This design was run with modified .lib files in place of the original ASAP7 PDK's. Gate delays, capacitances and power were changed (see the excerpt below), so these are not the results of the original ASAP7. The PDK's .lef, .gds and wire RC files are unchanged.

<file path="config.mk">
export PLATFORM = asap7
export DESIGN_NAME = fft_cbfp_seq
export DESIGN_NICKNAME = d
export VERILOG_FILES = /design/src/rtl/fft_cbfp_seq.sv
export SDC_FILE = /design/constraint.sdc
export NUM_CORES = 1
export LEC_CHECK = 0
export ABC_AREA = 0
export BC_NLDM_LIB_FILES = /design/modified/asap7sc7p5t_AO_RVT_FF_nldm_211120.lib /design/modified/asap7sc7p5t_INVBUF_RVT_FF_nldm_220122.lib /design/modified/asap7sc7p5t_OA_RVT_FF_nldm_211120.lib /design/modified/asap7sc7p5t_SIMPLE_RVT_FF_nldm_211120.lib /design/modified/asap7sc7p5t_SEQ_RVT_FF_nldm_220123.lib
export BUFFER_PORTS_ARGS = -buffer_cell BUFx2_ASAP7_75t_R
export CORE_MARGIN = 1.5
export CORE_UTILIZATION = 61
export CORNER = BC
export DETAILED_ROUTE_END_ITERATION = 6
export HOLD_SLACK_MARGIN = 8.0
export PLACE_DENSITY_LB_ADDON = 0.3
export SLEW_MARGIN = 40
export SYNTH_ARGS = -nofsm -noshare
export SYNTH_HDL_FRONTEND = slang
export SYNTH_SLANG_ARGS = --single-unit
</file>
<file path="constraint.sdc">
# times in ps, capacitances in fF
create_clock -name clk -period 1115 [get_ports clk]
set_input_delay 223 -clock clk [delete_from_list [all_inputs] [get_ports clk]]
set_output_delay 223 -clock clk [all_outputs]
set_load 10 [all_outputs]
</file>
<file path="src/rtl/fft_cbfp_seq.sv">
// Frame sequencer for the CBFP normalisation stage: credit-gated beat admission,
// one contiguous valid burst per frame, SOF/EOF tagging and frame exponent reduction.
module fft_cbfp_seq #(
  parameter int BEATS   = 32,
  parameter int IDX_W   = 5,
  parameter int CREDITS = 2,
  parameter int FID_W   = 4
) (
  input  logic             clk,
  input  logic             rst_n,
  input  logic             s_valid,
  input  logic             s_last,
  output logic             s_ready,
  output logic             cbfp_valid,
  input  logic [IDX_W-1:0] beat_shift_lo,
  input  logic [IDX_W-1:0] beat_shift_hi,
  input  logic             credit_return,
  output logic             m_valid,
  output logic             m_sof,
  output logic             m_eof,
  output logic             frame_done,
  output logic [IDX_W-1:0] frame_exp,
  output logic [FID_W-1:0] frame_id,
  output logic             frame_err,
  output logic [7:0]       err_count,
  output logic             busy
);

  localparam int BCNT_W = $clog2(BEATS);
  localparam int CRD_W  = $clog2(CREDITS + 1);
  localparam logic [BCNT_W-1:0] LAST_BEAT = BCNT_W'(BEATS - 1);

  typedef enum logic [1:0] {IDLE, RUN, TAIL, ABORT} state_t;

  state_t            state, state_nxt;
  logic [BCNT_W-1:0] bcnt, bcnt_nxt;
  logic [CRD_W-1:0]  credits;
  logic              ready_st;
  logic              take;
  logic              abort_st;

  logic              vld_p1, sof_p1, eof_p1;
  logic [IDX_W-1:0]  beat_min, run_min;

  function automatic logic [IDX_W-1:0] umin(input logic [IDX_W-1:0] a,
                                            input logic [IDX_W-1:0] b);
    return (a < b) ? a : b;
  endfunction

  function automatic logic [7:0] sat_inc8(input logic [7:0] v);
    return (v == 8'hFF) ? v : v + 8'd1;
  endfunction

  // Net of take/return events, clamped so surplus returns are dropped.
  function automatic logic [CRD_W-1:0] credit_next(input logic [CRD_W-1:0] c,
                                                   input logic t, input logic r,
                                                   input logic a);
    logic [CRD_W:0] s;
    s = {1'b0, c} + {{CRD_W{1'b0}}, r} + {{CRD_W{1'b0}}, a} - {{CRD_W{1'b0}}, t};
    if (s > (CRD_W+1)'(CREDITS)) s = (CRD_W+1)'(CREDITS);
    return s[CRD_W-1:0];
  endfunction

  // Stage p0: admission; ready is forced low while reset is asserted.
  assign s_ready    = ready_st & rst_n;
  assign cbfp_valid = s_valid & s_ready;

  always_ff @(posedge clk or negedge rst_n) begin
    if (!rst_n) begin
      state   <= IDLE;
      bcnt    <= '0;
      credits <= CRD_W'(CREDITS);
    end else begin
      state   <= state_nxt;
      bcnt    <= bcnt_nxt;
      credits <= credit_next(credits, take, credit_return, abort_st);
    end
  end

  always_comb begin
    state_nxt = state;
    bcnt_nxt  = bcnt;
    case (state)
      IDLE: begin
        if (cbfp_valid) begin
          bcnt_nxt  = BCNT_W'(1);
          state_nxt = s_last ? ABORT : RUN;
        end
      end
      RUN: begin
        if (!s_valid) begin
          state_nxt = ABORT;
        end else if (bcnt == LAST_BEAT) begin
          state_nxt = TAIL;
          bcnt_nxt  = '0;
        end else if (s_last) begin
          state_nxt = ABORT;
        end else begin
          bcnt_nxt = bcnt + BCNT_W'(1);
        end
      end
      TAIL:    state_nxt = IDLE;
      ABORT:   state_nxt = IDLE;
      default: state_nxt = IDLE;
    endcase
  end

  always_comb begin
    ready_st = 1'b0;
    take     = 1'b0;
    abort_st = 1'b0;
    case (state)
      IDLE: begin
        ready_st = (credits != '0);
        take     = cbfp_valid;
      end
      RUN:     ready_st = 1'b1;
      ABORT:   abort_st = 1'b1;
      default: ready_st = 1'b0;
    endcase
  end

  assign frame_err = abort_st;
  assign busy      = (state != IDLE);

  // Stage p1: tags aligned with the CBFP registered output.
  always_ff @(posedge clk or negedge rst_n) begin
    if (!rst_n) begin
      vld_p1 <= 1'b0;
      sof_p1 <= 1'b0;
      eof_p1 <= 1'b0;
    end else begin
      vld_p1 <= cbfp_valid;
      sof_p1 <= cbfp_valid && (state == IDLE);
      eof_p1 <= cbfp_valid && (state == RUN) && (bcnt == LAST_BEAT);
    end
  end

  assign m_valid  = vld_p1;
  assign m_sof    = sof_p1;
  assign m_eof    = eof_p1;
  assign beat_min = umin(beat_shift_lo, beat_shift_hi);

  always_ff @(posedge clk) begin
    if (vld_p1) run_min <= sof_p1 ? beat_min : umin(run_min, beat_min);
  end

  // Stage p2: frame completion, exponent and error bookkeeping.
  always_ff @(posedge clk or negedge rst_n) begin
    if (!rst_n) begin
      frame_done <= 1'b0;
      frame_exp  <= '0;
      frame_id   <= '0;
      err_count  <= '0;
    end else begin
      frame_done <= vld_p1 & eof_p1;
      if (vld_p1 && eof_p1) begin
        frame_exp <= umin(run_min, beat_min);
        frame_id  <= frame_id + FID_W'(1);
      end
      if (abort_st) err_count <= sat_inc8(err_count);
    end
  end

endmodule
</file>
<file path="asap7_excerpts/config.mk">
# Some lines of asap7/config.mk
# The design's config.mk overrides what is set with ?=.
export DONT_USE_CELLS          = *x1p*_ASAP7* *xp*_ASAP7*
export DONT_USE_CELLS          += SDF* ICG*
export IO_PLACER_H             ?= M4
export IO_PLACER_V             ?= M5
export PLACE_DENSITY ?= 0.60
export MIN_ROUTING_LAYER       ?= M2
export MIN_CLK_ROUTING_LAYER   ?= M4
export MAX_ROUTING_LAYER       ?= M7
</file>
<file path="asap7_excerpts/tech.lef">
# Some lines of asap7/lef/asap7_tech_1x_201209.lef
LAYER M1
  TYPE ROUTING ;
  DIRECTION VERTICAL ;
  PITCH 0.036 ;
  WIDTH 0.018 ;
END M1
LAYER M2
  TYPE ROUTING ;
  DIRECTION HORIZONTAL ;
  WIDTH 0.018 ;
  PITCH 0.045 0.036 ;
END M2
LAYER M3
  TYPE ROUTING ;
  DIRECTION VERTICAL ;
  PITCH 0.036 ;
  WIDTH 0.018 ;
END M3
LAYER M4
  TYPE ROUTING ;
  DIRECTION HORIZONTAL ;
  PITCH 0.048 ;
  WIDTH 0.024 ;
END M4
LAYER M5
  TYPE ROUTING ;
  DIRECTION VERTICAL ;
  PITCH 0.048 ;
  WIDTH 0.024 ;
END M5
LAYER M6
  TYPE ROUTING ;
  DIRECTION HORIZONTAL ;
  PITCH 0.064 ;
  WIDTH 0.032 ;
END M6
LAYER M7
  TYPE ROUTING ;
  DIRECTION VERTICAL ;
  PITCH 0.064 ;
  WIDTH 0.032 ;
  TYPE ROUTING ;
  DIRECTION VERTICAL ;
END M7
# Some lines of asap7/lef/asap7sc7p5t_28_R_1x_220121a.lef
SITE asap7sc7p5t
  CLASS CORE ;
  SIZE 0.054 BY 0.270 ;
END asap7sc7p5t
</file>
<file path="asap7_excerpts/setRC.tcl">
# Some lines of asap7/setRC.tcl
# kohm/um and fF/um, for estimates until the routed wires are extracted.
set_layer_rc -layer M2 -resistance 4.62311E-02 -capacitance 1.84542E-01
set_layer_rc -layer M3 -resistance 3.63251E-02 -capacitance 1.53955E-01
set_layer_rc -layer M4 -resistance 2.03083E-02 -capacitance 1.89434E-01
set_layer_rc -layer M5 -resistance 1.93005E-02 -capacitance 1.71593E-01
set_layer_rc -layer M6 -resistance 1.18619E-02 -capacitance 1.76146E-01
set_layer_rc -layer M7 -resistance 1.25311E-02 -capacitance 1.47030E-01
set_wire_rc -signal -resistance 3.23151E-02 -capacitance 1.73323E-01
set_wire_rc -clock -resistance 5.13971E-02 -capacitance 1.44549E-01
</file>
<file path="asap7_excerpts/modified/cells.lib">
/* Modified .lib (not the original ASAP7 values) */
/* Excerpt of the modified library that the flow read. Cells: for some kinds of gate, the type with
   the most total area after synthesis (run 1). Some cells of the worst setup path after synthesis
   (run 1) are included. Some of that path's arcs have their delay table, with only the index points
   near the path's slews and loads. Of an arc's conditions, only those that set its delay on the
   path are kept. The other tables are samples, cut to their first index points. Units and nominal
   conditions, the same in each file, are given once. Everything else is left out. */
/* /design/modified/asap7sc7p5t_AO_RVT_FF_nldm_211120.lib (modified) */
library (asap7sc7p5t_AO_RVT_FF_nldm_211120) {
  delay_model : table_lookup;
  capacitive_load_unit (1,ff);
  leakage_power_unit : "1pW";
  time_unit : "1ps";
  voltage_unit : "1V";
  nom_voltage : 0.77;
  lu_table_template (delay_template_7x7_x1) {
    variable_1 : input_net_transition;
    variable_2 : total_output_net_capacitance;
  }
  cell (AO21x1_ASAP7_75t_R) {
    area : 0.08748;
    leakage_power () {
      value : 42.6479;
    }
    pin (Y) {
      direction : output;
      function : "(A1 * A2) + (B)";
      timing () {
        related_pin : "A1";
        timing_sense : positive_unate;
        timing_type : combinational;
        cell_rise (delay_template_7x7_x1) {
          index_1 ("5, 10");
          index_2 ("0.72, 1.44, 2.88");
          values ( \
            "14.3974, 17.0535, 21.8108", \
            "15.4226, 18.0829, 22.834" \
          );
        }
      }
    }
    pin (A1) {
      direction : input;
      capacitance : 0.626208;
      rise_capacitance : 0.626208;
      fall_capacitance : 0.617713;
    }
    pin (A2) {
      direction : input;
      capacitance : 0.640515;
      rise_capacitance : 0.640515;
      fall_capacitance : 0.640341;
    }
    pin (B) {
      direction : input;
      capacitance : 0.640808;
      rise_capacitance : 0.633086;
      fall_capacitance : 0.640808;
    }
  }
}
/* /design/modified/asap7sc7p5t_INVBUF_RVT_FF_nldm_220122.lib (modified) */
library (asap7sc7p5t_INVBUF_RVT_FF_nldm_211120) {
  lu_table_template (delay_template_7x7_x1) {
    variable_1 : input_net_transition;
    variable_2 : total_output_net_capacitance;
  }
  power_lut_template (power_template_7x7_x1) {
    variable_1 : input_transition_time;
    variable_2 : total_output_net_capacitance;
  }
  cell (BUFx2_ASAP7_75t_R) {
    area : 0.0729;
    leakage_power () {
      value : 44.3591;
    }
    pin (Y) {
      direction : output;
      function : "A";
    }
    pin (A) {
      direction : input;
      capacitance : 0.802088;
      rise_capacitance : 0.802088;
      fall_capacitance : 0.801621;
    }
  }
  cell (BUFx3_ASAP7_75t_R) {
    area : 0.08748;
    pin (Y) {
      direction : output;
      function : "A";
      timing () {
        related_pin : "A";
        timing_sense : positive_unate;
        timing_type : combinational;
        cell_fall (delay_template_7x7_x1) {
          index_1 ("10, 20");
          index_2 ("11.52, 23.04");
          values ( \
            "24.7428, 34.5599", \
            "28.0891, 37.8983" \
          );
        }
      }
    }
    pin (A) {
      direction : input;
      capacitance : 0.963983;
      rise_capacitance : 0.963779;
      fall_capacitance : 0.963983;
    }
  }
  cell (INVx1_ASAP7_75t_R) {
    area : 0.04374;
    leakage_power () {
      value : 21.8529;
    }
    pin (Y) {
      direction : output;
      function : "!A";
      timing () {
        related_pin : "A";
        timing_sense : negative_unate;
        timing_type : combinational;
        cell_rise (delay_template_7x7_x1) {
          index_1 ("5, 10, 20");
          index_2 ("0.72, 1.44, 2.88");
          values ( \
            "5.50842, 7.60293, 11.7043", \
            "7.07598, 9.38648, 13.4694", \
            "9.29438, 12.3634, 17.1995" \
          );
        }
      }
      internal_power () {
        related_pin : "A";
        rise_power (power_template_7x7_x1) {
          index_1 ("5, 10, 20");
          index_2 ("0.72, 1.44");
          values ( \
            "0.0811793, 0.0836072", \
            "0.0781617, 0.0796229", \
            "0.0792158, 0.0797867" \
          );
        }
      }
    }
    pin (A) {
      direction : input;
      capacitance : 0.943528;
      rise_capacitance : 0.943476;
      fall_capacitance : 0.943528;
    }
  }
}
/* /design/modified/asap7sc7p5t_OA_RVT_FF_nldm_211120.lib (modified) */
library (asap7sc7p5t_OA_RVT_FF_nldm_211120) {
  lu_table_template (delay_template_7x7_x1) {
    variable_1 : input_net_transition;
    variable_2 : total_output_net_capacitance;
  }
  power_lut_template (power_template_7x7_x1) {
    variable_1 : input_transition_time;
    variable_2 : total_output_net_capacitance;
  }
  cell (OA211x2_ASAP7_75t_R) {
    area : 0.11664;
    pin (Y) {
      direction : output;
      function : "(A1 * B * C) + (A2 * B * C)";
      timing () {
        related_pin : "B";
        timing_sense : positive_unate;
        timing_type : combinational;
        when : "(A1 * A2 * C)";
        cell_fall (delay_template_7x7_x1) {
          index_1 ("5, 10, 20");
          index_2 ("1.44, 2.88");
          values ( \
            "31.4522, 34.9933", \
            "33.4, 36.937", \
            "37.2471, 40.7891" \
          );
        }
      }
    }
    pin (A1) {
      direction : input;
      capacitance : 0.654811;
      rise_capacitance : 0.649333;
      fall_capacitance : 0.654811;
    }
    pin (A2) {
      direction : input;
      capacitance : 0.690207;
      rise_capacitance : 0.689781;
      fall_capacitance : 0.690207;
    }
    pin (B) {
      direction : input;
      capacitance : 0.528791;
      rise_capacitance : 0.528791;
      fall_capacitance : 0.520652;
    }
    pin (C) {
      direction : input;
      capacitance : 0.541186;
      rise_capacitance : 0.541186;
      fall_capacitance : 0.531362;
    }
  }
  cell (OA21x2_ASAP7_75t_R) {
    area : 0.10206;
    leakage_power () {
      value : 72.2197;
    }
    pin (Y) {
      direction : output;
      function : "(A1 * B) + (A2 * B)";
      internal_power () {
        related_pin : "B";
        when : "(!A1 * A2)";
        rise_power (power_template_7x7_x1) {
          index_1 ("5, 10");
          index_2 ("1.44, 2.88");
          values ( \
            "0.165825, 0.173499", \
            "0.161319, 0.168484" \
          );
        }
      }
    }
    pin (A1) {
      direction : input;
      capacitance : 0.748212;
      rise_capacitance : 0.738245;
      fall_capacitance : 0.748212;
    }
    pin (A2) {
      direction : input;
      capacitance : 0.784673;
      rise_capacitance : 0.784673;
      fall_capacitance : 0.784589;
    }
    pin (B) {
      direction : input;
      capacitance : 0.769948;
      rise_capacitance : 0.769948;
      fall_capacitance : 0.761395;
    }
  }
}
/* /design/modified/asap7sc7p5t_SIMPLE_RVT_FF_nldm_211120.lib (modified) */
library (asap7sc7p5t_SIMPLE_RVT_FF_nldm_250407) {
  lu_table_template (delay_template_7x7) {
    variable_1 : input_net_transition;
    variable_2 : total_output_net_capacitance;
  }
  cell (AND2x2_ASAP7_75t_R) {
    area : 0.08748;
    cell_leakage_power : 67.6282;
    leakage_power () {
      value : 67.6282;
    }
    pin (Y) {
      direction : output;
      function : "(A * B)";
      timing () {
        related_pin : "B";
        timing_sense : positive_unate;
        timing_type : combinational;
        cell_fall (delay_template_7x7) {
          index_1 ("20, 40, 80");
          index_2 ("5.76, 11.52");
          values ( \
            "40.4866, 51.8433", \
            "48.7147, 60.1992", \
            "60.4334, 72.0602" \
          );
        }
      }
    }
    pin (A) {
      direction : input;
      capacitance : 0.842635;
      rise_capacitance : 0.842635;
      fall_capacitance : 0.825812;
    }
    pin (B) {
      direction : input;
      capacitance : 0.859746;
      rise_capacitance : 0.858447;
      fall_capacitance : 0.859746;
    }
  }
  cell (MAJx2_ASAP7_75t_R) {
    area : 0.13122;
    cell_leakage_power : 125.764;
    leakage_power () {
      value : 125.764;
    }
    pin (Y) {
      direction : output;
      function : "(A * B) + (A * C) + (B * C)";
      timing () {
        related_pin : "A";
        timing_sense : positive_unate;
        timing_type : combinational;
        cell_rise (delay_template_7x7) {
          index_1 ("5, 10");
          index_2 ("1.44, 2.88, 5.76");
          values ( \
            "18.5878, 21.4636, 26.3833", \
            "20.2033, 23.0747, 27.9823" \
          );
        }
      }
    }
    pin (A) {
      direction : input;
      capacitance : 0.81851;
      rise_capacitance : 0.81851;
      fall_capacitance : 0.818131;
    }
    pin (B) {
      direction : input;
      capacitance : 1.55087;
      rise_capacitance : 1.53717;
      fall_capacitance : 1.55087;
    }
    pin (C) {
      direction : input;
      capacitance : 1.33555;
      rise_capacitance : 1.33239;
      fall_capacitance : 1.33555;
    }
  }
  cell (NAND2x1_ASAP7_75t_R) {
    area : 0.08748;
    cell_leakage_power : 50.3857;
    leakage_power () {
      value : 50.3857;
    }
    pin (Y) {
      direction : output;
      function : "(!A) + (!B)";
      timing () {
        related_pin : "A";
        timing_sense : negative_unate;
        timing_type : combinational;
        cell_rise (delay_template_7x7) {
          index_1 ("5, 10, 20");
          index_2 ("0.72, 1.44");
          values ( \
            "10.7794, 13.5625", \
            "13.0576, 15.8574", \
            "17.0891, 20.4204" \
          );
        }
      }
    }
    pin (A) {
      direction : input;
      capacitance : 1.38109;
      rise_capacitance : 1.38109;
      fall_capacitance : 1.338;
    }
    pin (B) {
      direction : input;
      capacitance : 1.3831;
      rise_capacitance : 1.38104;
      fall_capacitance : 1.3831;
    }
  }
  cell (NOR2x1_ASAP7_75t_R) {
    area : 0.08748;
    cell_leakage_power : 42.2031;
    leakage_power () {
      value : 42.2031;
    }
    pin (Y) {
      direction : output;
      function : "(!A * !B)";
      timing () {
        related_pin : "A";
        timing_sense : negative_unate;
        timing_type : combinational;
        cell_rise (delay_template_7x7) {
          index_1 ("5, 10");
          index_2 ("0.72, 1.44, 2.88");
          values ( \
            "12.4246, 15.8838, 22.6496", \
            "14.6563, 18.226, 25.0256" \
          );
        }
      }
    }
    pin (A) {
      direction : input;
      capacitance : 1.22017;
      rise_capacitance : 1.17908;
      fall_capacitance : 1.22017;
    }
    pin (B) {
      direction : input;
      capacitance : 1.23669;
      rise_capacitance : 1.23669;
      fall_capacitance : 1.2345;
    }
  }
  cell (OR3x1_ASAP7_75t_R) {
    area : 0.08748;
    cell_leakage_power : 42.956;
    leakage_power () {
      value : 42.956;
    }
    pin (Y) {
      direction : output;
      function : "(A) + (B) + (C)";
      timing () {
        related_pin : "A";
        timing_sense : positive_unate;
        timing_type : combinational;
        cell_rise (delay_template_7x7) {
          index_1 ("5, 10, 20");
          index_2 ("0.72, 1.44");
          values ( \
            "11.6831, 14.1173", \
            "13.3289, 15.7662", \
            "15.5769, 18.0494" \
          );
        }
      }
    }
    pin (A) {
      direction : input;
      capacitance : 0.634084;
      rise_capacitance : 0.634084;
      fall_capacitance : 0.632893;
    }
    pin (B) {
      direction : input;
      capacitance : 0.594791;
      rise_capacitance : 0.583416;
      fall_capacitance : 0.594791;
    }
    pin (C) {
      direction : input;
      capacitance : 0.62688;
      rise_capacitance : 0.614168;
      fall_capacitance : 0.62688;
    }
  }
  cell (TIEHIx1_ASAP7_75t_R) {
    area : 0.04374;
    cell_leakage_power : 0.501611;
    leakage_power () {
      value : 0.501611;
    }
    pin (H) {
      direction : output;
      function : "1";
    }
  }
  cell (XNOR2x2_ASAP7_75t_R) {
    area : 0.16038;
    cell_leakage_power : 78.7262;
    leakage_power () {
      value : 78.7262;
    }
    pin (Y) {
      direction : output;
      function : "(A * B) + (!A * !B)";
      timing () {
        related_pin : "A";
        timing_sense : non_unate;
        timing_type : combinational;
        cell_rise (delay_template_7x7) {
          index_1 ("5, 10, 20");
          index_2 ("1.44, 2.88");
          values ( \
            "27.1632, 30.1335", \
            "28.6768, 31.6542", \
            "31.3259, 34.2995" \
          );
        }
      }
    }
    pin (A) {
      direction : input;
      capacitance : 1.32033;
      rise_capacitance : 1.31251;
      fall_capacitance : 1.32033;
    }
    pin (B) {
      direction : input;
      capacitance : 1.23749;
      rise_capacitance : 1.23749;
      fall_capacitance : 1.12022;
    }
  }
}
/* /design/modified/asap7sc7p5t_SEQ_RVT_FF_nldm_220123.lib (modified) */
library (asap7sc7p5t_SEQ_RVT_FF_nldm_220123) {
  lu_table_template (delay_template_7x7) {
    variable_1 : input_net_transition;
    variable_2 : total_output_net_capacitance;
  }
  power_lut_template (passive_power_template_7x1) {
    variable_1 : input_transition_time;
  }
  cell (DFFASRHQNx1_ASAP7_75t_R) {
    area : 0.37908;
    leakage_power () {
      value : 162.07;
    }
    pin (QN) {
      direction : output;
      function : "IQN";
      timing () {
        related_pin : "CLK";
        timing_sense : non_unate;
        timing_type : rising_edge;
        cell_rise (delay_template_7x7) {
          index_1 ("5, 10");
          index_2 ("0.72, 1.44");
          values ( \
            "57.6325, 63.1422", \
            "59.996, 65.5216" \
          );
        }
      }
    }
    pin (CLK) {
      direction : input;
      capacitance : 0.488057;
      rise_capacitance : 0.488057;
      fall_capacitance : 0.487869;
      internal_power () {
        when : "(!D * !RESETN * !SETN * !QN)";
        rise_power (passive_power_template_7x1) {
          index_1 ("5, 10");
          values ( \
            "0.17394, 0.171423" \
          );
        }
      }
    }
    pin (D) {
      direction : input;
      capacitance : 0.604726;
      rise_capacitance : 0.604726;
      fall_capacitance : 0.601896;
    }
    pin (RESETN) {
      direction : input;
      capacitance : 0.778822;
      rise_capacitance : 0.778822;
      fall_capacitance : 0.776294;
    }
    pin (SETN) {
      direction : input;
      capacitance : 1.12953;
      rise_capacitance : 1.12725;
      fall_capacitance : 1.12953;
    }
    ff (IQN,IQNN) {
      clear : "!SETN";
      clocked_on : "CLK";
      next_state : "!D";
      preset : "!RESETN";
    }
  }
}
</file>
(results with the modified .lib)
* Use of the excerpt's cells after synthesis (run 1)
** Instances and area
- DFFASRHQNx1 :: count 30, area 11.372 µm²
- INVx1 :: count 40, area 1.750 µm²
- OA21x2 :: count 14, area 1.429 µm²
- XNOR2x2 :: count 8, area 1.283 µm²
- OR3x1 :: count 14, area 1.225 µm²
- AO21x1 :: count 12, area 1.050 µm²
- NAND2x1 :: count 12, area 1.050 µm²
- OA211x2 :: count 8, area 0.933 µm²
- AND2x2 :: count 8, area 0.700 µm²
- NOR2x1 :: count 5, area 0.437 µm²
- BUFx2 :: count 3, area 0.219 µm²
- MAJx2 :: count 1, area 0.131 µm²
- BUFx3 :: count 1, area 0.087 µm²
- TIEHIx1 :: count 1, area 0.044 µm²
- types not in the excerpt (29) :: count 71, area 9.608 µm²
- total :: count 228, area 31.318 µm²

* Slew, load and delay along the worst setup path after synthesis (run 1)
OpenSTA, ideal clock, no wires.
** Launch
- Kind :: input-to-output
- Arrival at the input port :: 223.0 ps
** Arc by arc
- OA211x2 :: arc B -> Y, edges fall -> fall, slew at the input 0.0 ps, fanout 1, load capacitance 0.96 fF, cell delay 28.3 ps
- BUFx3 :: arc A -> Y, edges fall -> fall, slew at the input 14.3 ps, fanout 5, load capacitance 13.32 fF, cell delay 27.7 ps
- AND2x2 :: arc B -> Y, edges fall -> fall, slew at the input 26.9 ps, fanout 2, load capacitance 10.60 fF, cell delay 52.9 ps
** At the end point
- Arrival time :: 332.0 ps
- Required time :: 892.0 ps
- Path slack :: 560.0 ps

(results with the modified .lib)
==> results of run 1 <==
==> per-stage QoR <==
step | util | area [um^2] | setup WS [ps] | instances
after floorplan | - | 32.59 | 560.0 | 257
after global placement | 0.7293 | 36.49 | 486.6 | 343
after detailed placement | 0.7293 | 36.49 | 485.3 | 343
after CTS | 0.7427 | 37.16 | 485.0 | 351
after global routing | 0.7427 | 37.16 | 474.6 | 351
final | 0.7427 | 37.16 | 480.5 | 351
==> sequential cells by signal, indices dropped and copies added (netlist names) <==
signal and flops:
bcnt 5, credits 2, err_count 8, frame_done 1
frame_exp 5, frame_id 4, m_eof 1, m_sof 1
m_valid 1, run_min 5, state 2
==> worst max-delay path by stage <==
stage            endpoint  cells after the start
6_report       cbfp_valid                      4
5_1_grt        cbfp_valid                      4
4_1_cts        cbfp_valid                      4
3_5_place_dp   cbfp_valid                      4
3_3_place_gp   cbfp_valid                      4
2_1_floorplan  cbfp_valid                      3
==> cell usage in the layout, fill, tap and decap left out, drive strengths merged, types with 2 or more instances in the layout <==
cell	n
NOR2	5
OA21	14
BUF	47
AO21	13
OAI21	6
OR2	8
AND3	3
DFFASRHQN	30
AND2	10
AND4	5
INV	44
AOI21	4
OR3	14
DFFHQN	5
AND5	2
AO221	2
AO22	4
OR4	11
NAND2	12
XNOR2	8
AOI22	4
OAI22	2
TIEHI	30
OA211	8
==> kinds of logic after synthesis <==
family	count (synthesis)	synth area share
AO/OA/AOI/OAI	62	0.2360
adder cells (fa/ha/maj)	1	0.004190
flip-flops	35	0.4097
XOR/XNOR	8	0.04097
other	1	0.001397
buffers and inverters	49	0.07868
AND/OR/NAND/NOR	72	0.2291
==> power by group <==
group          internal, mW  switching [mW]  total, mW  leakage, nW
clock               0.00644          0.0157     0.0222        0.227
sequential           0.0281          0.0197     0.0478         3.33
combinational        0.0301          0.0588     0.0889         8.66
total                0.0646          0.0942      0.159         12.2
==> per-layer routing <==
layer | global-route usage | wire (um) | up-vias
M4 | 0.02404 | 40 | 21
M2 | 0.1532 | 221 | 1182
M1 | - | - | 894
M7 | 0 | 0 | -
M6 | 0 | 0 | 0
M3 | 0.1299 | 254 | 127
M5 | 0.01495 | 13 | 0
==> area by class of cell <==
class / instances / area (um^2) / area share
clock buffers: 8 / 0.6707 / 0.01805
inverters: 44 / 2.012 / 0.05414
multi-input cells: 143 / 15.98 / 0.4300
flip-flops and latches: 35 / 12.83 / 0.3452
well taps: 52 / 1.516 / 0.04080
tie cells: 30 / 1.312 / 0.03531
repair buffers: 39 / 2.843 / 0.07650
==> critical path, cell delays in order <==
cell and delay [ps]:
BUFx2_ASAP7_75t_R 42, OA211x2_ASAP7_75t_R 71, AND2x2_ASAP7_75t_R 33, BUFx2_ASAP7_75t_R 29
==> out/summary.json, run 1 <==
{
  "run_status": "complete, no violations",
  "setup_viol_count_final": 0,
  "cts_post_setup_buffers_inserted": 0,
  "yosys_warnings": 1,
  "r2r_setup_slack_ps": 733,
  "drtIter0Drc": 32,
  "clkLatencyLatePin_ps": 44,
  "final_hold_viol_count": 0,
  "crit_path_start_kind": "primary input",
  "die_area_um2": 103.3,
  "whs_path_depth": 1,
  "number_of_sinks_handled_by_clock_tree_synthesis": 35,
  "post_cts_resized": 0,
  "fin_worst_hold_slack_ps": 59.92,
  "synth.cell_area_um2": 31.32,
  "post-route-period-util": 0.5690,
  "postSynth.topFlopCell": "DFFASRHQNx1_ASAP7_75t_R",
  "detailed_route_wl_um": 530,
  "routed_wire_length_per_instance_um": 1.510,
  "synth_area_leaders": "DFFASRHQNx1_ASAP7_75t_R (36%), INVx1_ASAP7_75t_R (5.6%), DFFHQNx1_ASAP7_75t_R (4.7%), OA21x2_ASAP7_75t_R (4.6%), XNOR2x2_ASAP7_75t_R (4.1%)",
  "area_growth_from_synthesis_to_final_layout_pct": 18.67,
  "setup_skew_ps": 4.184,
  "global_route.overflow_total": 0,
  "drv_slew": 0,
  "irDropWorstVdd_v": 0.0009871,
  "finalPower_mw": 0.1589,
  "worstPathMaxFanout": 31,
  "whs_endpoint": "bcnt[2]",
  "worst-endpoint-required_ps": 892,
  "boundaryPins": 40,
  "total_global_route_track_usage": 0.06608,
  "fillers": 303,
  "holdCritPathClass": "flop to flop",
  "share_of_async_settable_or_async_resettable_flops_after_synthesis": 0.8571,
  "first_global_vias": 2045,
  "numCtsBuffers": 5,
  "cp_capture_type": "output pin",
  "via_count": 2224,
  "period_minus_slack_ps": 634.5,
  "critical_path.reg2reg.startpoint": "state[0]",
  "synth_top_area_cell": "DFFASRHQNx1_ASAP7_75t_R",
  "grt_start_max_net_pins": 32,
  "post-synth-top-count-cell": "INVx1_ASAP7_75t_R",
  "number_of_h_tree_levels": 2,
  "regToRegEndpoint": "bcnt[1]",
  "core_ar_um2": 50.04,
  "initial_core_util": 0.6259,
  "leakage_nw": 12.22,
  "p_per_cell_area_mw_per_mm2": 4275,
  "holdBufCountCts": 0,
  "port_buffer_count": 39,
  "floorplan.die.width_um": 10.17,
  "number_of_standard_cell_rows_in_the_floorplan": 26,
  "syn-instance-count": 228,
  "globalplace.congestion": 0.5458,
  "synth_top_area_share": 0.3631,
  "drtPass1Iterations": 3,
  "r2r_cells": 8,
  "vias_per_cell": 6.336,
  "maxCapViolations": 0,
  "clock_slew_at_reported_path_ffs_ps": 24,
  "min-delay-start": "bcnt[2]",
  "timing.critical_path.from": "rst_n",
  "worst_pin_slew_ps": 123.6,
  "global_route_wire_length_before_repair_um": 888,
  "ant_nets": 0,
  "avgSynthCellArea_um2": 0.1374,
  "die-height_um": 10.17,
  "maxClockFrequency_mhz": 1576,
  "critical_path_at_ps": 411,
  "drive_above_1_share": 0.3746,
  "final_stage_net_count": 313,
  "synthDistinctLibCells": 43,
  "synth_seq_area_share": 0.4097,
  "critPathKind": "primary input to output pin",
  "grt_setup_unrepaired": "false",
  "totalNegativeSetupSlack_ps": 0,
  "clock_tree_from_tritoncts": "built",
  "detailedPlacementHpwl_um": 438,
  "antenna_cells_inserted": 0,
  "maximum_number_of_buffers_from_clock_root_to_sink": 2,
  "yosys_register_bits": 35,
  "clk_root_buffer_cell": "BUFx2_ASAP7_75t_R",
  "yosys-top-cells-count": "INVx1_ASAP7_75t_R (40), DFFASRHQNx1_ASAP7_75t_R (30), OA21x2_ASAP7_75t_R (14), OR3x1_ASAP7_75t_R (14)",
  "total_drc_errors_in_the_routed_layout": 0,
  "maxSlewHeadroom": 0.6136
}
Power figures use the tool's default switching activity.
==> run 2, diff against run 1 <==
- CORE_UTILIZATION: 61 -> 51
- clock period: 1115 -> 570 ps (I/O delays scaled with it)
(results with the modified .lib)
==> out/summary.json, run 2 (same netlist as run 1, synthesis figures left out) <==
{
  "r2r_cells": 8,
  "cp-endpoint": "cbfp_valid",
  "boundaryPins": 40,
  "grt_setup_unrepaired": "false",
  "layout.cells.non_filler": 355,
  "port_buffer_count": 39,
  "drive_above_1_share": 0.3746,
  "irDropWorstVdd_v": 0.001758,
  "area_growth_from_synthesis_to_final_layout_pct": 18.90,
  "critical-path-top-delay-family": "buffers and inverters",
  "holdCritPathClass": "flop to flop",
  "setup_skew_ps": 3.888,
  "multi_input_comb_area_um2": 15.98,
  "post-route-period-util": 0.7113,
  "maxSlewHeadroom": 0.6301,
  "critical_path.reg2reg.startpoint": "state[0]",
  "maxCapViolations": 0,
  "worstPathMaxFanout": 31,
  "registers.top_by_ff_count": "err_count",
  "r2r_setup_slack_ps": 188,
  "ant_nets": 0,
  "post_cts_resized": 0,
  "detailedPlacementHpwl_um": 451.6,
  "timing.critical_path.from": "rst_n",
  "critical_path_at_ps": 291,
  "maxClockFrequency_mhz": 2466,
  "worstSetupPathDepth": 4,
  "number_of_standard_cell_rows_in_the_floorplan": 28,
  "worst_pin_slew_ps": 118.4,
  "detailed_route_wl_um": 545,
  "via_count": 2208,
  "first_global_vias": 2017,
  "fin_worst_hold_slack_ps": 60.77,
  "post-place-cells": 347,
  "final_cell_mix": "BUFx2_ASAP7_75t_R (44), INVx1_ASAP7_75t_R (40), DFFASRHQNx1_ASAP7_75t_R (30), TIEHIx1_ASAP7_75t_R (30)",
  "period_minus_slack_ps": 405.5,
  "critical_path_most_common_cell": "BUFx2_ASAP7_75t_R",
  "initial_core_util": 0.5327,
  "cp_capture_type": "output pin",
  "total_drc_errors_in_the_routed_layout": 0,
  "setup_viol_count_final": 0,
  "worst_path_max_delay_cell": "OA211x2_ASAP7_75t_R",
  "fillers": 344,
  "holdBufCountCts": 0,
  "die-height_um": 10.84,
  "grt_start_max_net_pins": 32,
  "drtIter0Drc": 30,
  "drtPass1Iterations": 4,
  "vias_per_cell": 6.220,
  "final_hold_viol_count": 0,
  "flip_flop_count_of_the_largest_register_all_copies_and_words_added": 8,
  "crit_path_start_kind": "primary input",
  "seqCellArea_um2": 12.83,
  "layout_commonest_cell": "BUFx2_ASAP7_75t_R",
  "die_area_um2": 117.4,
  "path_cells": "BUFx2, OA211x2, AND2x2, BUFx2",
  "number_of_h_tree_levels": 2,
  "global_route_wire_length_before_repair_um": 904,
  "totalNegativeSetupSlack_ps": 0,
  "run_status": "complete, no violations",
  "floorplan.die.width_um": 10.84,
  "buffers_inverters_on_critical_path": 2,
  "clkLatencyLatePin_ps": 44,
  "global_route.overflow_total": 0,
  "core_ar_um2": 58.79,
  "antenna_cells_inserted": 0,
  "clock_tree_from_tritoncts": "built",
  "finalPower_mw": 0.3114,
  "number_of_sinks_handled_by_clock_tree_synthesis": 35,
  "leakage_nw": 12.21,
  "crit_path_max_incr_delay_ps": 69,
  "globalplace.congestion": 0.5365,
  "drv_slew": 0,
  "p_per_cell_area_mw_per_mm2": 8362,
  "clk_root_buffer_cell": "BUFx2_ASAP7_75t_R",
  "final_stage_net_count": 313,
  "numCtsBuffers": 5,
  "worst-endpoint-required_ps": 456,
  "regToRegEndpoint": "bcnt[1]",
  "routed_wire_length_per_instance_um": 1.535,
  "clock_slew_at_reported_path_ffs_ps": 26,
  "critPathKind": "primary input to output pin",
  "total_global_route_track_usage": 0.05661,
  "cts_post_setup_buffers_inserted": 0,
  "maximum_number_of_buffers_from_clock_root_to_sink": 2
}
## run 2: changes by cell type in the layout (fill, tap and decap cells not counted)
cell	change
BUFx2_ASAP7_75t_R	-1
BUFx5_ASAP7_75t_R	-1
INVx3_ASAP7_75t_R	+2
## run 2: worst min-delay path by stage
stage                  from        to  depth (start not counted)
floorplan           bcnt[2]   bcnt[2]                          1
global placement    bcnt[2]   bcnt[2]                          1
detailed placement  bcnt[2]   bcnt[2]                          1
CTS                 bcnt[2]   bcnt[2]                          1
global route          rst_n  state[0]                          1
finish              bcnt[2]   bcnt[2]                          1
## run 2: layout make-up
cell class                      instances  share of cell area
Timing Repair Buffer                   39             0.07635
Sequential cell                        35              0.3446
Multi-Input combinational cell        143              0.4291
Tap cell                               56             0.04385
Tie cell                               30             0.03524
Clock inverter                          2            0.003915
Inverter                               44             0.05403
Clock buffer                            6             0.01292
## run 2: routing by layer
layer	part of all wire	vias up	wire [um]	global-route usage
M1	-	894	-	-
M2	0.37	1175	204	0.1186
M3	0.50	110	273	0.1166
M4	0.083	29	45	0.02261
M5	0.039	0	21	0.01716
M6	0	0	0	0
M7	0	-	0	0
## run 2: per-stage QoR
step / worst slack [ps] / instance area (um^2) / utilization
finish: 164.5 / 37.24 / 0.6334
global placement: 142.5 / 36.61 / 0.6228
detailed placement: 138.7 / 36.61 / 0.6228
floorplan: 177.8 / 32.59 / -
CTS: 160.0 / 37.24 / 0.6334
global route: 156.1 / 37.24 / 0.6334
## run 2: worst register-to-register path: cells and delay by family (launching register included)
family	cells	stage delay [ps]
compound gates	5	136
simple gates	2	99
flops	1	98
buf+inv	1	30
## run 2: where the power goes
| part | internal, mW | total [mW] | switching, mW |
|---|---|---|---|
| combinational | 0.0589 | 0.174 | 0.115 |
| sequential | 0.0549 | 0.0938 | 0.0390 |
| clock | 0.00968 | 0.0439 | 0.0342 |
==> run 3, diff against run 2 <==
- ABC_AREA: 0 -> 1
- clock period: 570 -> 350 ps (I/O delays scaled with it)
(results with the modified .lib)
==> out/summary.json, run 3 <==
{
  "run_status": "complete, no violations",
  "share_seq_of_total_power": 0.221,
  "final_cell_mix": "INVx1_ASAP7_75t_R (49), BUFx2_ASAP7_75t_R (44), DFFASRHQNx1_ASAP7_75t_R (30), TIEHIx1_ASAP7_75t_R (30)",
  "ant_nets": 0,
  "post-route-period-util": 0.9735,
  "share_of_async_settable_or_async_resettable_flops_after_synthesis": 0.8571,
  "cell_internal_pwr_mw": 0.2310,
  "via_count": 2270,
  "number_of_standard_cell_rows_in_the_floorplan": 28,
  "setup_skew_ps": 3.568,
  "boundaryPins": 40,
  "fillers": 323,
  "drtIter0Drc": 41,
  "setup_viol_count_final": 0,
  "route.m4.wl_um": 49,
  "flip_flop_count_of_the_largest_register_all_copies_and_words_added": 8,
  "postSynth.topFlopCell": "DFFASRHQNx1_ASAP7_75t_R",
  "synth_top_area_cell": "DFFASRHQNx1_ASAP7_75t_R",
  "avgSynthCellArea_um2": 0.1327,
  "yosys_warnings": 1,
  "detailed_route_wl_um": 547,
  "globalplace.congestion": 0.5385,
  "die-height_um": 10.79,
  "worstPathMaxFanout": 4,
  "clock_power_share": 0.134,
  "total_drc_errors_in_the_routed_layout": 0,
  "synth.cell_area_um2": 30.91,
  "cp_capture_type": "flop",
  "clock_tree_from_tritoncts": "built",
  "syn-instance-count": 233,
  "r2r_cells": 10,
  "critical_path_at_ps": 367,
  "leakage_nw": 12.94,
  "clkLatencyLatePin_ps": 44,
  "synth_area_leaders": "DFFASRHQNx1_ASAP7_75t_R (37%), OAI21x1_ASAP7_75t_R (7.5%), INVx1_ASAP7_75t_R (6.9%), AOI21x1_ASAP7_75t_R (5.7%), DFFHQNx1_ASAP7_75t_R (4.7%)",
  "period_minus_slack_ps": 340.7,
  "maxCapViolations": 0,
  "die_area_um2": 116.3,
  "grt_start_max_net_pins": 31,
  "core_ar_um2": 58.38,
  "global_route.overflow_total": 0,
  "maxSlewHeadroom": 0.6887,
  "drtPass1Iterations": 2,
  "number_of_sinks_handled_by_clock_tree_synthesis": 35,
  "synth_top_area_share": 0.3679,
  "clock_slew_at_reported_path_ffs_ps": 28,
  "global_route_wire_length_before_repair_um": 913,
  "layout_commonest_cell": "INVx1_ASAP7_75t_R",
  "first_global_vias": 2105,
  "maxClockFrequency_mhz": 2935,
  "m3_length_um": 259,
  "maximum_number_of_buffers_from_clock_root_to_sink": 2,
  "area_growth_from_synthesis_to_final_layout_pct": 26.65,
  "irDropWorstVdd_v": 0.002709,
  "initial_core_util": 0.5295,
  "comb_power_share": 0.644,
  "power.switching_mw": 0.3830,
  "total_global_route_track_usage": 0.06065,
  "synth_seq_area_share": 0.4151,
  "detailedPlacementHpwl_um": 440.5,
  "holdCritPathClass": "primary input to asynchronous set/reset pin",
  "post_cts_resized": 0,
  "numCtsBuffers": 5,
  "critPathKind": "flop to flop",
  "synthDistinctLibCells": 30,
  "floorplan.die.width_um": 10.79,
  "number_of_h_tree_levels": 2,
  "crit_path_start_kind": "flop",
  "antenna_cells_inserted": 0,
  "worst_pin_slew_ps": 99.61,
  "routed_wire_length_per_instance_um": 1.436,
  "registers.top_by_ff_count": "err_count",
  "post-synth-top-count-cell": "INVx1_ASAP7_75t_R",
  "clk_root_buffer_cell": "BUFx2_ASAP7_75t_R",
  "port_buffer_count": 39,
  "p_per_cell_area_mw_per_mm2": 15690,
  "final_hold_viol_count": 0,
  "totalNegativeSetupSlack_ps": 0,
  "routedLengthm2_um": 221,
  "vias_per_cell": 5.958,
  "power_switching_share": 0.6237,
  "drv_slew": 0,
  "yosys-top-cells-count": "INVx1_ASAP7_75t_R (49), DFFASRHQNx1_ASAP7_75t_R (30), OAI21x1_ASAP7_75t_R (20), NAND2x1_ASAP7_75t_R (16), NOR2x1_ASAP7_75t_R (16)",
  "yosys_register_bits": 35,
  "final_stage_net_count": 339,
  "drive_above_1_share": 0.3446,
  "finish.utilization": 0.6706,
  "worst-endpoint-required_ps": 376
}
run 3: changes by cell type in the layout (fill, tap and decap cells not counted), sizes merged, moves of 9 or more:
cell	previous run	this run
OR3	14	1
AOI21	4	15
OAI21	6	20
BUF	45	66
NOR2	5	16
XOR2	0	9
INV	46	61
run 3: cells by family after synthesis:
logic type / Yosys count / synth area share
buf+inv: 64 / 0.1024
fa+ha+maj: 2 / 0.008491
xor+xnor: 9 / 0.04670
flops: 35 / 0.4151
other cells: 1 / 0.001415
compound gates: 72 / 0.2759
simple gates: 50 / 0.1500
run 3: layer usage:
layer	part of all wire	global-route usage
M2	0.40	0.1352
M7	0	0
M5	0.029	0.01687
M6	0	0
M3	0.47	0.1172
M4	0.090	0.02693
run 3: worst max-delay path: stages (launching register included):
cell and delay, ps:
DFFASRHQNx1_ASAP7_75t_R 80, NOR2x1_ASAP7_75t_R 37, NAND2x1_ASAP7_75t_R 19, INVx1_ASAP7_75t_R 17
NAND2x1_ASAP7_75t_R 18, NOR2x1_ASAP7_75t_R 29, NOR2x1_ASAP7_75t_R 32, AOI21x1_ASAP7_75t_R 26
INVx1_ASAP7_75t_R 24, OAI21x1_ASAP7_75t_R 17, OA21x2_ASAP7_75t_R 22
run 3: per-stage QoR:
step | instance area (um^2) | hold slack, ps | cells | total power [mW] | worst slack [ps]
3_3_place_gp | 37.91 | 59.94 | 368 | 0.5225 | 8.631
6_report | 39.15 | 27.94 | 381 | 0.6141 | 9.273
5_1_grt | 39.15 | 28.23 | 381 | 0.6406 | -3.003
3_5_place_dp | 37.91 | 61.46 | 368 | 0.5259 | 3.673
2_1_floorplan | 32.56 | 29.76 | 262 | 0.4663 | -6.976
4_1_cts | 38.80 | 28.56 | 377 | 0.6107 | 4.525
run 3: path summary, 6_finish.rpt:
| kind | endpoint | slack [ps] | startpoint |
|---|---|---|---|
| worst max register to register | bcnt[4] | 9 | bcnt[0] |
| worst min register to register | err_count[6] | 62 | err_count[7] |
| worst min-delay path | state[1] | 28 | rst_n |
| max in group asynchronous | credits[1] | 269 | rst_n |
| worst max-delay path | bcnt[4] | 9 | bcnt[0] |
| min in group clk | credits[0] | 33 | credit_return |
run 3: timing repair:
item	in CTS	in global routing
gates cloned	0	0
hold buffers	0	0
setup buffers	1	4
hold endpoints to repair	0	0
endpoints found under the setup margin	3	5
run 3: cell type report:
class / count / area, um^2 / area share
timing repair buffer: 59 / 4.593 / 0.1173
sequential: 35 / 12.83 / 0.3277
inverter: 60 / 2.799 / 0.07151
clock buffer: 7 / 0.7144 / 0.01825
multi-input combinational: 133 / 15.18 / 0.3877
tap: 56 / 1.633 / 0.04171
tie: 30 / 1.312 / 0.03352
clock inverter: 1 / 0.08748 / 0.002235
run 3: power groups by stage:
stage / registers [mW] / clock network, mW / logic [mW]
6_report: 0.136 / 0.0825 / 0.396
5_1_grt: 0.139 / 0.0878 / 0.414
4_1_cts: 0.141 / 0.0837 / 0.386
3_5_place_dp: 0.143 / 0 / 0.382
3_3_place_gp: 0.143 / 0 / 0.380
2_1_floorplan: 0.144 / 0 / 0.322
